`config.mk`:
```
export PLATFORM = ihp-sg13g2
export DESIGN_NAME = fc_alu_sequencer
export DESIGN_NICKNAME = d
export VERILOG_FILES = /design/src/rtl/fc_alu_sequencer.sv
export SDC_FILE = /design/constraint.sdc
export NUM_CORES = 1
export LEC_CHECK = 0
export BUFFER_PORTS_ARGS = -buffer_cell sg13g2_buf_2
export CAP_MARGIN = 20
export CORE_MARGIN = 17
export CORE_UTILIZATION = 51
export CTS_CLUSTER_DIAMETER = 60
export DETAILED_ROUTE_END_ITERATION = 12
export GPL_TIMING_DRIVEN = 0
export PLACE_DENSITY = 0.95
export SLEW_MARGIN = 20
export SYNTH_ARGS = -nofsm -noshare
export SYNTH_HDL_FRONTEND = slang
export SYNTH_SLANG_ARGS = --single-unit
```
`constraint.sdc`:
```
create_clock -name clk -period 6.15 [get_ports clk]
set_clock_uncertainty 0.15 [all_clocks]
set_input_delay 0.9225 -clock clk [delete_from_list [all_inputs] [get_ports clk]]
set_output_delay 0.9225 -clock clk [all_outputs]
set_load 0.005 [all_outputs]
```
`src/rtl/fc_alu_sequencer.sv`:
```
// Load-bus sequencer for a fully-connected layer. It latches one input vector,
// then, for each neuron, fetches {bias, weights}, loads the ALU, fires one compute and streams the result.
module fc_alu_sequencer #(
  parameter int SIZE      = 16,
  parameter int PRECISION = 11,
  parameter int INPUT_SZ  = 4,
  parameter int N_OUT     = 10,
  parameter int AW        = (N_OUT > 1) ? $clog2(N_OUT) : 1
) (
  input  logic                         clk,
  input  logic                         reset,
  input  logic                         in_valid,
  output logic                         in_ready,
  input  logic [INPUT_SZ*SIZE-1:0]     in_values,
  output logic                         mem_rd,
  output logic [AW-1:0]                mem_addr,
  input  logic [(INPUT_SZ+1)*SIZE-1:0] mem_rdata,
  output logic [(INPUT_SZ+1)*SIZE-1:0] alu_values,
  output logic [1:0]                   alu_load,
  output logic                         alu_enable,
  output logic                         alu_clear,
  input  logic [SIZE-1:0]              alu_value,
  output logic                         out_valid,
  input  logic                         out_ready,
  output logic [SIZE-1:0]              out_data,
  output logic [AW-1:0]                out_index,
  output logic                         out_last,
  output logic                         busy,
  output logic [2:0]                   dbg_state
);

  if (PRECISION >= SIZE || N_OUT < 1) begin : g_param_check
    $error("fc_alu_sequencer: PRECISION must be below SIZE and N_OUT must be at least 1");
  end

  typedef enum logic [2:0] {
    S_IDLE, S_LOADV, S_FETCH, S_LOADW, S_COMPUTE, S_CAPTURE, S_OUTPUT
  } state_t;

  localparam logic [1:0] LD_VALUES = 2'd0;
  localparam logic [1:0] LD_WEIGHT = 2'd1;
  localparam logic [1:0] LD_HOLD   = 2'd2;

  // Handshakes: a transfer happens on a rising edge where valid and ready are both high.
  // out_valid holds its payload stable until accepted; in_ready is high only in IDLE.

  state_t                         r_state;
  logic [AW-1:0]                  r_n;
  logic                           r_in_ready;
  logic                           r_mem_rd;
  logic [AW-1:0]                  r_mem_addr;
  logic [(INPUT_SZ+1)*SIZE-1:0]   r_alu_vals;
  logic [1:0]                     r_alu_load;
  logic                           r_alu_enable;
  logic                           r_alu_clear;
  logic                           r_out_valid;
  logic [SIZE-1:0]                r_out_data;
  logic [AW-1:0]                  r_out_index;
  logic                           r_out_last;
  logic                           r_busy;

  // Outputs are set on entry to each state, so every control bit is a pure state decode.
  always_ff @(posedge clk or posedge reset) begin
    if (reset) begin
      r_state      <= S_IDLE;
      r_n          <= '0;
      r_in_ready   <= 1'b1;
      r_mem_rd     <= 1'b0;
      r_mem_addr   <= '0;
      r_alu_vals   <= '0;
      r_alu_load   <= LD_HOLD;
      r_alu_enable <= 1'b0;
      r_alu_clear  <= 1'b0;
      r_out_valid  <= 1'b0;
      r_out_data   <= '0;
      r_out_index  <= '0;
      r_out_last   <= 1'b0;
      r_busy       <= 1'b0;
    end else begin
      case (r_state)
        S_IDLE: begin
          if (in_valid) begin
            r_state     <= S_LOADV;
            r_n         <= '0;
            r_in_ready  <= 1'b0;
            r_busy      <= 1'b1;
            r_alu_load  <= LD_VALUES;
            r_alu_vals  <= {in_values, {SIZE{1'b0}}};
            r_alu_clear <= 1'b1;
          end
        end
        S_LOADV: begin
          r_state     <= S_FETCH;
          r_alu_clear <= 1'b0;
          r_alu_load  <= LD_HOLD;
          r_mem_rd    <= 1'b1;
          r_mem_addr  <= r_n;
        end
        S_FETCH: begin
          r_state    <= S_LOADW;
          r_mem_rd   <= 1'b0;
          r_alu_load <= LD_WEIGHT;
        end
        S_LOADW: begin
          r_state      <= S_COMPUTE;
          r_alu_load   <= LD_HOLD;
          r_alu_enable <= 1'b1;
        end
        S_COMPUTE: begin
          r_state      <= S_CAPTURE;
          r_alu_enable <= 1'b0;
        end
        S_CAPTURE: begin
          r_state     <= S_OUTPUT;
          r_out_data  <= alu_value;
          r_out_index <= r_n;
          r_out_last  <= (r_n == AW'(N_OUT - 1));
          r_out_valid <= 1'b1;
        end
        S_OUTPUT: begin
          if (out_ready) begin
            r_out_valid <= 1'b0;
            if (r_out_last) begin
              r_state    <= S_IDLE;
              r_in_ready <= 1'b1;
              r_busy     <= 1'b0;
            end else begin
              r_state    <= S_FETCH;
              r_n        <= r_n + 1'b1;
              r_mem_rd   <= 1'b1;
              r_mem_addr <= r_n + 1'b1;
            end
          end
        end
        default: begin
          r_state <= S_IDLE;
        end
      endcase
    end
  end

  // Weight words reach the ALU straight from memory; the vector word is held in a register.
  assign alu_values = (r_state == S_LOADW) ? mem_rdata : r_alu_vals;

  assign in_ready   = r_in_ready;
  assign mem_rd     = r_mem_rd;
  assign mem_addr   = r_mem_addr;
  assign alu_load   = r_alu_load;
  assign alu_enable = r_alu_enable;
  assign alu_clear  = r_alu_clear;
  assign out_valid  = r_out_valid;
  assign out_data   = r_out_data;
  assign out_index  = r_out_index;
  assign out_last   = r_out_last;
  assign busy       = r_busy;
  assign dbg_state  = r_state;

endmodule
```
`ihp-sg13g2_excerpts/config.mk`:
```
# From ihp-sg13g2/config.mk (excerpt)
# A value set with ?= is a default, which the design's own settings replace.
export DONT_USE_CELLS += \
sg13g2_lgcp_1 \
sg13g2_sighold \
sg13g2_slgcp_1 \
sg13g2_dfrbp_2
export MIN_ROUTING_LAYER    ?= Metal2
export MAX_ROUTING_LAYER    ?= Metal5
```
`ihp-sg13g2_excerpts/tech.lef`:
```
# From ihp-sg13g2/lef/sg13g2_tech.lef (excerpt)
LAYER Metal2
  TYPE ROUTING ;
  DIRECTION VERTICAL ;
  PITCH 0.48 ;
  WIDTH 0.20 ;
END Metal2
LAYER Metal3
  TYPE ROUTING ;
  DIRECTION HORIZONTAL ;
  PITCH 0.42 ;
  WIDTH 0.20 ;
END Metal3
LAYER Metal4
  TYPE ROUTING ;
  DIRECTION VERTICAL ;
  PITCH 0.48 ;
  WIDTH 0.20 ;
END Metal4
LAYER Metal5
  TYPE ROUTING ;
  DIRECTION HORIZONTAL ;
  PITCH 0.42 ;
  WIDTH 0.20 ;
END Metal5
# From ihp-sg13g2/lef/sg13g2_stdcell.lef (excerpt)
SITE CoreSite
  CLASS CORE ;
  SIZE 0.48 BY 3.78 ;
END CoreSite
```
`ihp-sg13g2_excerpts/setRC.tcl`:
```
# From ihp-sg13g2/setRC.tcl (excerpt)
# kohm/um and pF/um, for estimates until the routed wires are extracted.
set_layer_rc -layer Metal2 -resistance 2.53519E-03 -capacitance 1.69121E-04
set_layer_rc -layer Metal3 -resistance 1.54329E-03 -capacitance 1.82832E-04
set_layer_rc -layer Metal4 -resistance 6.31424E-04 -capacitance 1.66454E-04
set_layer_rc -layer Metal5 -resistance 6.84051E-04 -capacitance 8.57431E-05
set_wire_rc -signal -resistance 2.07259E-03 -capacitance 1.73072E-04
set_wire_rc -clock -resistance 2.48603E-03 -capacitance 1.44812E-04
```
`ihp-sg13g2_excerpts/cells.lib`:
```
/* Excerpt of the cell library that the flow read, with its values unchanged. Cells: for some kinds
   of gate, the type with the most instances after synthesis (run 1). It also covers part of the
   worst setup path after synthesis (run 1). Some of that path's arcs have their delay table, with
   only the index points near the path's slews and loads. Other cells, attributes and tables are
   omitted. */
/* ihp-sg13g2/lib/sg13g2_stdcell_typ_1p20V_25C.lib */
library (sg13g2_stdcell_typ_1p20V_25C) {
  delay_model : table_lookup;
  capacitive_load_unit (1,pf);
  leakage_power_unit : "1pW";
  time_unit : "1ns";
  voltage_unit : "1V";
  nom_temperature : 25;
  nom_voltage : 1.2;
  operating_conditions (sg13g2_stdcell_typ_1p20V_25C) {
    process : 1;
    temperature : 25;
    voltage : 1.2;
  }
  lu_table_template (TIMING_DELAY_7x7ds1) {
    variable_1 : input_net_transition;
    variable_2 : total_output_net_capacitance;
  }
  cell (sg13g2_and2_1) {
    area : 9.072;
    cell_leakage_power : 137.61;
    pin (X) {
      direction : "output";
      function : "(A*B)";
    }
    pin (A) {
      direction : "input";
      capacitance : 0.00254256;
    }
    pin (B) {
      direction : "input";
      capacitance : 0.00253612;
    }
  }
  cell (sg13g2_dfrbpq_1) {
    area : 48.9888;
    cell_leakage_power : 510.516;
    pin (Q) {
      direction : "output";
      function : "IQ";
    }
    pin (CLK) {
      direction : "input";
      capacitance : 0.00276968;
    }
    pin (D) {
      direction : "input";
      capacitance : 0.00141962;
    }
    pin (RESET_B) {
      direction : "input";
      capacitance : 0.00508666;
    }
    ff (IQ,IQN) {
      clear : "RESET_B'";
      clocked_on : "CLK";
      next_state : "D";
    }
  }
  cell (sg13g2_mux2_1) {
    area : 18.144;
    cell_leakage_power : 246.339;
    pin (X) {
      direction : "output";
      function : "(!S*A0)+(S*A1)";
      timing () {
        related_pin : "A0";
        timing_sense : positive_unate;
        timing_type : combinational;
        cell_fall (TIMING_DELAY_7x7ds1) {
          index_1 ("0.0186, 0.0966, 0.174");
          index_2 ("0.001, 0.0234, 0.039");
          values ( \
            "0.0971854, 0.171616, 0.209093", \
            "0.128783, 0.204304, 0.241968", \
            "0.152721, 0.23051, 0.268471" \
          );
        }
      }
    }
    pin (A0) {
      direction : "input";
      capacitance : 0.00278055;
    }
    pin (A1) {
      direction : "input";
      capacitance : 0.00288461;
    }
    pin (S) {
      direction : "input";
      capacitance : 0.00505031;
    }
  }
  cell (sg13g2_o21ai_1) {
    area : 9.072;
    cell_leakage_power : 126.64;
    pin (Y) {
      direction : "output";
      function : "!((A1+A2)*B1)";
    }
    pin (A1) {
      direction : "input";
      capacitance : 0.00337155;
    }
    pin (A2) {
      direction : "input";
      capacitance : 0.0033406;
    }
    pin (B1) {
      direction : "input";
      capacitance : 0.00320963;
    }
  }
}
```
# Use of the excerpt's cells after synthesis (run 1)
[synth_cells_by_type] cell="mux2_1" n=149 area_um2=2703.5
[synth_cells_by_type] cell="dfrbpq_1" n=104 area_um2=5094.8
[synth_cells_by_type] cell="o21ai_1" n=23 area_um2=208.7
[synth_cells_by_type] cell="and2_1" n=18 area_um2=163.3
[synth_cells_by_type] cell="types not in the excerpt (25)" n=91 area_um2=1133.9
[synth_cells_by_type] cell="all cells" n=385 area_um2=9304.1

# Cell delays on the worst setup path before layout (run 1)
# Ideal clock, no wire load.
[synth_path_start] kind="input to output" input_arrival_ns=0.9225
[synth_path_arcs] cell="mux2_1" arc="A0 -> X" edges="fall -> fall" input_transition_ns=0.0000 load_pF=0.0050 cell_delay_ns=0.1029 t_out_ns=1.0254
[synth_capture] arrival_time_ns=1.0254 required_ns=5.0775 slack_ns=4.0521

==> impl_metrics.ini, run 1 <==
[timing]
timing.slew.headroom = 0.815
setup-tns-final_ns = 0
fanout_violations = 1
setup_ws_ns = 3.23
maxSlewViolCount = 0
fin_crit_ns = 2.92
layout_worst_path_cycle_share = 0.475
rsz0062_at_grt = false
fmax_ghz = 0.342
setup_violations = 0
hold_viol = 0
tightest_slew_ns = 0.463
hold_slack_ns = 0.140

[logic_synthesis]
ys_seq_area_frac = 0.548
yosys_warnings = 1
synth_area_um2 = 9300
synthDistinctLibCells = 29
syn_inst = 385
synth_area_per_cell_um2 = 24.2
ys_ff_latch = 104
syn-num-nets = 549

[clocking]
clk_pin_slew_worst_paths_ns = 0.04
numCtsBuffers = 17
cts-root-buf = buf_4
cts_sinks = 104
cts_setup_buffers = 0
cts_hold_buf = 0
post_cts_resized = 0
htreeDepth = 4
insertion_delay_ns = 0.33
clock_path_buffers = 2
cts_tree = built

[global_route]
grt_start_max_net_pins = 17
grt_usage = 0.108
grt_remaining_overflow = 0
antenna_found_initial = 0
grt_pass1_wl_um = 34400
first_global_vias = 4490

[floorplanning]
rows = 35
die_w_um = 169
core-area_um2 = 17800
initial_core_util = 0.523
die_y_um = 169
die-area_um2 = 28600
num_io_pins = 280
nWellTaps = 0

[final_layout]
final_cells = 728
finish.instance_area_um2 = 12600
num-nets-final = 886
final_common_cell = buf_2
syn_to_final_growth_pct = 34.9
utilization = 0.706
diodes = 0
drive_gt1_frac = 0.444
mostFrequentLayoutCells = 286 x buf_2, 149 x mux2_1, 104 x dfrbpq_1

[min_path]
min_from = out_index[3]
hold_class = flop to flop

[critical_path]
path_cells = buf_8 -> buf_1 -> nor2b_1 -> and2_1 -> buf_8 -> buf_8 -> buf_1 -> mux2_1 -> buf_2
crit_slowest_cell = dfrbpq_1
critPathArrivalTime_ns = 1.85
critPathCaptureType = output port
critPathBufInv = 6
crit_type = flop to output port
critPathTopFamily = buffers and inverters
r2r-start = dbg_state[2]
crit_fanout = 8
startpoint_type = flop
required_ns = 5.08
crit_top_cell = buf_8
startpoint = dbg_state[1]
critPathMaxStageDelay_ns = 0.23

[detailed_routing]
dr.pass1.iters = 4
routed_wl_um = 23300
num_vias = 4143
wl_per_cell_um = 32.0
viasPerCell = 5.69
post-route-drc-count = 0
drtIter0Drc = 291
drtAntennaViolNets = 0

[placement]
hpwl_um = 19600
dp.cells = 702
port-buffer-count = 279
pre_cts_slack_ns = 3.57
gp_congestion = 0.662
post_dp_cell_area_um2 = 12100

[power_and_ir_drop]
total_power_mw = 2.96
p_leak_nw = 446
power.density_nw_per_um2 = 236
vdd_drop_max_mv = 1.80

[status]
violations = fanout limit
status = complete, but fails checks

[job]
drv_cap = 0
worst paths after layout:
kind / slack (ns) / cells after the start / end
worst max-delay path: 3.23 / 9 / alu_values[29]
worst min-delay path: 0.14 / 2 / out_index[3]
worst max register to register: 4.03 / 11 / r_alu_vals[19]
worst min register to register: 0.14 / 2 / out_index[3]
max in group asynchronous: 4.13 / 6 / r_alu_vals[28]
min in group asynchronous: 0.86 / 3 / r_alu_vals[71]
flip-flops by register name, indices dropped and copies added (netlist names):
name / flops
out_index: 4
in_ready: 1
mem_rd: 1
alu_load: 2
out_data: 16
busy: 1
out_last: 1
mem_addr: 4
alu_clear: 1
dbg_state: 3
r_alu_vals: 64
alu_enable: 1
out_valid: 1
r_n: 4
per-layer routing:
metal   global-route usage  up-vias  wire [um]
Metal1                   -     2114          -
Metal5                   0        -          0
Metal4                   0        0        369
Metal2               0.278     1960      12700
Metal3               0.168       69      10300
report_power, final:
part	switching, mW	internal [mW]	total, mW
logic	0.422	0.702	1.12
clock network	0.166	0.200	0.366
registers	0.115	1.35	1.47
tightest hold or removal path: stages, from the launching register on:
cell	delay (ns)
dfrbpq_1	0.18
nand2_1	0.04
o21ai_1	0.04
kinds of logic after synthesis:
family          synth area share
compound gates            0.0357
flops                      0.548
simple gates              0.0550
mux                        0.291
buf+inv                   0.0681
xor+xnor                 0.00312
Yosys cell counts (all sizes together):
master | number | area share
and2 | 18 | 0.018
buf | 29 | 0.062
xor2 | 1 | 0.0016
nor2b | 4 | 0.0039
or2 | 2 | 0.0020
a22oi | 3 | 0.0035
nor4 | 1 | 0.0012
inv | 11 | 0.0064
nand3 | 3 | 0.0029
nor2 | 3 | 0.0027
or3 | 2 | 0.0027
and3 | 1 | 0.0014
o21ai | 23 | 0.022
nand2 | 11 | 0.0090
nand2b | 6 | 0.0064
xnor2 | 1 | 0.0016
a21oi | 3 | 0.0029
dfrbpq | 104 | 0.55
a21o | 5 | 0.0068
nor3 | 4 | 0.0039
mux2 | 149 | 0.29
nand3b | 1 | 0.0014
layout make-up:
| class | count | area [um^2] |
|---|---|---|
| Timing Repair Buffer | 318 | 2810 |
| Multi-Input combinational cell | 241 | 3580 |
| Sequential cell | 104 | 5090 |
| Clock inverter | 8 | 43.5 |
| Clock buffer | 17 | 392 |
| Inverter | 11 | 59.9 |
| Fill cell | 737 | 5230 |
| Buffer | 29 | 573 |
Note: power is estimated with default switching activity, not from simulation.
==> run 2, diff against run 1 <==
- ABC_AREA: unset -> 1
- CORE_UTILIZATION: 51 -> 48
- PLACE_DENSITY: 0.95 -> 0.92
- clock period: 6.15 -> 2.7 ns (I/O delays scaled with it)
==> impl_metrics.ini, run 2 <==
[logic_synthesis]
synth.most_common_cell = mux2_1
yosysTopAreaCellShare = 0.556
ys_ff_latch = 104
synth_largest_area_cell = dfrbpq_1
ys_seq_area_frac = 0.556
synth_area_um2 = 9170
synth_flop_cell = dfrbpq_1
ys_top_cells_by_count = 144 x mux2_1, 104 x dfrbpq_1, 40 x nand2_1
syn-num-nets = 569
synthTopCellsByArea = dfrbpq_1 56%, mux2_1 29%, nand2_1 3.2%, buf_4 2.4%, nor2b_1 1.6%
synth_area_per_cell_um2 = 22.6
syn_inst = 405
yosys_warnings = 1
synthDistinctLibCells = 23

[detailed_routing]
dr.pass1.iters = 4
drtAntennaViolNets = 0
wl_metal3_um = 10100
routed_wl_um = 23000
viasPerCell = 5.58
wl_per_cell_um = 30.8
drtIter0Drc = 246
metal2_length_um = 12400
post-route-drc-count = 0
metal4WireLength_um = 427
num_vias = 4168

[placement]
hpwl_um = 19400
dp.cells = 719
port-buffer-count = 279
gp_congestion = 0.598

[final_layout]
drive_gt1_frac = 0.446
largest_reg_flops = 64
num-nets-final = 905
final_common_cell = buf_2
utilization = 0.662
top_register = r_alu_vals
syn_to_final_growth_pct = 35.4
final_cells = 747
mostFrequentLayoutCells = 282 x buf_2, 144 x mux2_1, 104 x dfrbpq_1
diodes = 0

[clocking]
cts_tree = built
clock_path_buffers = 2
cts-root-buf = buf_4
post_cts_resized = 0
insertion_delay_ns = 0.34
numCtsBuffers = 17
cts_sinks = 104
cts_setup_buffers = 0
cts_hold_buf = 0
clk_pin_slew_worst_paths_ns = 0.04
htreeDepth = 4

[floorplanning]
die-area_um2 = 29600
nWellTaps = 0
num_io_pins = 280
die_w_um = 172
die_y_um = 172
core-area_um2 = 18700
initial_core_util = 0.489
rows = 36

[timing]
maxSlewViolCount = 0
setup_violations = 0
tightest_slew_ns = 0.287
hold_viol = 0
setup-tns-final_ns = 0
layout_worst_path_cycle_share = 0.919
rsz0062_at_grt = false
fin_crit_ns = 2.48
timing.slew.headroom = 0.885
fanout_violations = 1
fmax_ghz = 0.403

[global_route]
first_global_vias = 4463
grt_start_max_net_pins = 17
grt_remaining_overflow = 0
grt_pass1_wl_um = 33400
grt_usage = 0.101
antenna_found_initial = 0

[critical_path]
critPathCaptureType = output port
startpoint_type = flop
crit_type = flop to output port
critPathArrivalTime_ns = 1.93
required_ns = 2.14
crit_fanout = 8

[min_path]
hold_class = input port to flop

[status]
violations = fanout limit
status = complete, but fails checks

[power_and_ir_drop]
vdd_drop_max_mv = 3.79
power.density_nw_per_um2 = 524
p_leak_nw = 507

[job]
drv_cap = 0
## run 2: cell types whose count changed in the layout (fill, tap and decap cells not counted), moves of 5 or more
cell / before / now
and2_1: 18 / 0
buf_1: 44 / 39
buf_4: 5 / 16
inv_1: 19 / 28
inv_2: 0 / 5
mux2_1: 149 / 144
nand2_1: 10 / 40
nor2_1: 2 / 10
nor2b_1: 4 / 16
o21ai_1: 23 / 12
## run 2: cell type report
class	instances	area [um^2]
Clock buffer	17	392
Buffer	24	388
Sequential cell	104	5090
Timing Repair Buffer	317	2810
Clock inverter	8	43.5
Fill cell	840	6330
Inverter	25	145
Multi-Input combinational cell	252	3540
## run 2: cells by family after synthesis
family,count (synthesis),share of synthesized area
compound gates,20,0.0206
mux,144,0.285
buf+inv,49,0.0582
simple gates,87,0.0788
flops,104,0.556
xor+xnor,1,0.00158
## run 2: path summary, 6_finish.rpt
| check | from | to | slack (ns) | depth (start not counted) |
|---|---|---|---|---|
| setup / recovery | dbg_state[2] | alu_values[31] | 0.22 | 10 |
| hold / removal | in_values[50] | r_alu_vals[66] | 0.10 | 2 |
| setup reg to reg | dbg_state[2] | r_alu_vals[17] | 0.82 | 10 |
| hold reg to reg | busy | busy | 0.14 | 2 |
| max in group asynchronous | reset | out_data[11] | 1.36 | 6 |
| min in group asynchronous | reset | r_alu_vals[26] | 0.44 | 4 |
## run 2: per-layer routing
metal	up-vias	track usage	share of wire
Metal4	2	0.00185	0.019
Metal2	1963	0.260	0.54
Metal3	64	0.155	0.44
Metal5	-	0	0.00013
Metal1	2139	-	-
## run 2: critical path, stage by stage (launching register included)
cell and delay, ns:
dfrbpq_1 0.21, buf_8 0.09, buf_1 0.16, nor2_1 0.11, nand2_1 0.07, buf_4 0.11
buf_2 0.17, buf_4 0.15, buf_1 0.21, mux2_1 0.23, buf_2 0.09
## run 2: power breakdown
| group | internal, mW | total, mW | switching [mW] |
|---|---|---|---|
| Sequential | 3.05 | 3.31 | 0.264 |
| Combinational | 1.45 | 2.37 | 0.915 |
| Clock | 0.457 | 0.827 | 0.370 |
## run 2: stage by stage
step	power [mW]	cell area (um^2)	setup slack (ns)	hold slack, ns
2_1_floorplan	4.64	9170	0.149	0.116
3_3_place_gp	5.55	11700	-0.439	0.129
3_5_place_dp	5.69	12000	0.393	0.130
4_1_cts	6.53	12400	0.00896	0.0874
5_1_grt	6.81	12400	0.0680	0.0511
6_report	6.50	12400	0.218	0.102
==> run 3, diff against run 2 <==
- CORE_MARGIN: 17 -> unset
- CORE_UTILIZATION: 48 -> 43
- GPL_TIMING_DRIVEN: 0 -> 1
- PLACE_DENSITY: 0.92 -> 0.87
- clock period: 2.7 -> 2.1 ns (I/O delays scaled with it)
==> impl_metrics.ini, run 3 (synthesis gave the netlist of run 2 again) <==
[status]
status = complete, but fails checks
violations = fanout limit

[final_layout]
num-nets-final = 895
drive_gt1_frac = 0.433
final.fill_count = 1040
diodes = 0
multi_input_comb_area_um2 = 3540
mostFrequentLayoutCells = 285 x buf_2, 144 x mux2_1, 104 x dfrbpq_1
register_area_um2 = 5090
largest_reg_flops = 64
syn_to_final_growth_pct = 36.4
top_register = r_alu_vals
final_common_cell = buf_2

[timing]
setup_violations = 0
setup-tns-final_ns = 0
setup_ws_ns = 0.140
maxSlewViolCount = 0
fin_crit_ns = 1.96
hold_viol = 0
layout_worst_path_cycle_share = 0.933
fanout_violations = 1
rsz0062_at_grt = false
fmax_ghz = 0.510
timing.slew.headroom = 0.891
tightest_slew_ns = 0.272

[detailed_routing]
drtAntennaViolNets = 0
viasPerCell = 5.59
post-route-drc-count = 0
routed_wl_um = 22700
drtIter0Drc = 197
dr.pass1.iters = 4
wl_per_cell_um = 30.8
num_vias = 4120

[floorplanning]
die_w_um = 181
nWellTaps = 0
die-area_um2 = 32800
num_io_pins = 280
rows = 38
initial_core_util = 0.439
die_y_um = 181
core-area_um2 = 20900

[critical_path]
r2r-start = dbg_state[1]
required_ns = 1.63
crit_type = flop to output port
crit_fanout = 7
r2r_cells = 7
startpoint = dbg_state[0]
startpoint_type = flop
rrSetupSlack_ns = 0.58
rr_endpoint = r_alu_vals[68]
critPathCaptureType = output port
critPathArrivalTime_ns = 1.49

[clocking]
clock_path_buffers = 2
insertion_delay_ns = 0.29
cts_setup_buffers = 0
htreeDepth = 4
numCtsBuffers = 17
cts_sinks = 104
cts_tree = built
cts-root-buf = buf_8
clk_pin_slew_worst_paths_ns = 0.03

[global_route]
antenna_found_initial = 0
grt_remaining_overflow = 0
grt_start_max_net_pins = 17
grt_usage = 0.0910
first_global_vias = 4381
grt_pass1_wl_um = 33400

[min_path]
hold_path_depth = 2
hold_class = input port to flop
min_from = in_values[18]
hold_end = r_alu_vals[34]

[placement]
gp_congestion = 0.625
pre_cts_slack_ns = 0.379
hpwl_um = 19200
port-buffer-count = 279

[power_and_ir_drop]
power.density_nw_per_um2 = 709
vdd_drop_max_mv = 8.53
p_leak_nw = 634

[job]
drv_cap = 0
-- run 3: cell type report --
type                       count  area share
timing repair buffer         331       0.234
inverter                      25      0.0118
sequential                   104       0.407
clock buffer                  17      0.0599
multi-input combinational    252       0.283
clock inverter                 8     0.00348
-- run 3: worst max path at each step --
| stage | endpoint | slack (ns) | cells after the start |
|---|---|---|---|
| after floorplan | alu_clear | 0.52 | 1 |
| after global placement | alu_values[53] | 0.47 | 7 |
| after detailed placement | alu_values[77] | 0.38 | 7 |
| after CTS | alu_values[77] | 0.04 | 7 |
| after global routing | alu_values[77] | 0.03 | 7 |
| final | alu_values[77] | 0.14 | 7 |
-- run 3: critical path: stages, from the launching register on --
cell and delay (ns):
dfrbpq_1 0.24, inv_1 0.09, nor2_1 0.11, nand2_2 0.15
buf_1 0.17, buf_1 0.19, mux2_1 0.18, buf_2 0.08
-- run 3: where the power goes --
group          internal [mW]  switching, mW
Clock                   1.15          0.571
Combinational           1.74           1.12
Sequential              3.92          0.359
Total                   6.81           2.05
-- run 3: per-stage QoR --
stage / utilization / std cells / power, mW / hold slack [ns] / instance area [um^2]
2_1_floorplan: - / 405 / 5.96 / 0.116 / 9170
3_3_place_gp: 0.560 / 712 / 7.05 / 0.126 / 11700
3_5_place_dp: 0.560 / 712 / 7.17 / 0.136 / 11700
4_1_cts: 0.598 / 737 / 8.92 / 0.0451 / 12500
5_1_grt: 0.598 / 737 / 9.25 / 0.0214 / 12500
6_report: 0.598 / 737 / 8.86 / 0.0631 / 12500
-- run 3: what timing repair did --
action / 4_1_cts / 5_1_grt
setup endpoints to repair: 0 / 25
gates resized for setup: 0 / 1
hold buffers: 0 / 0
-- run 3: metal layers --
| metal | vias up | wire length, um | GRT usage |
|---|---|---|---|
| Metal1 | 2126 | - | - |
| Metal2 | 1928 | 12500 | 0.232 |
| Metal3 | 66 | 9990 | 0.142 |
| Metal4 | 0 | 219 | 0 |
| Metal5 | - | 0 | 0 |
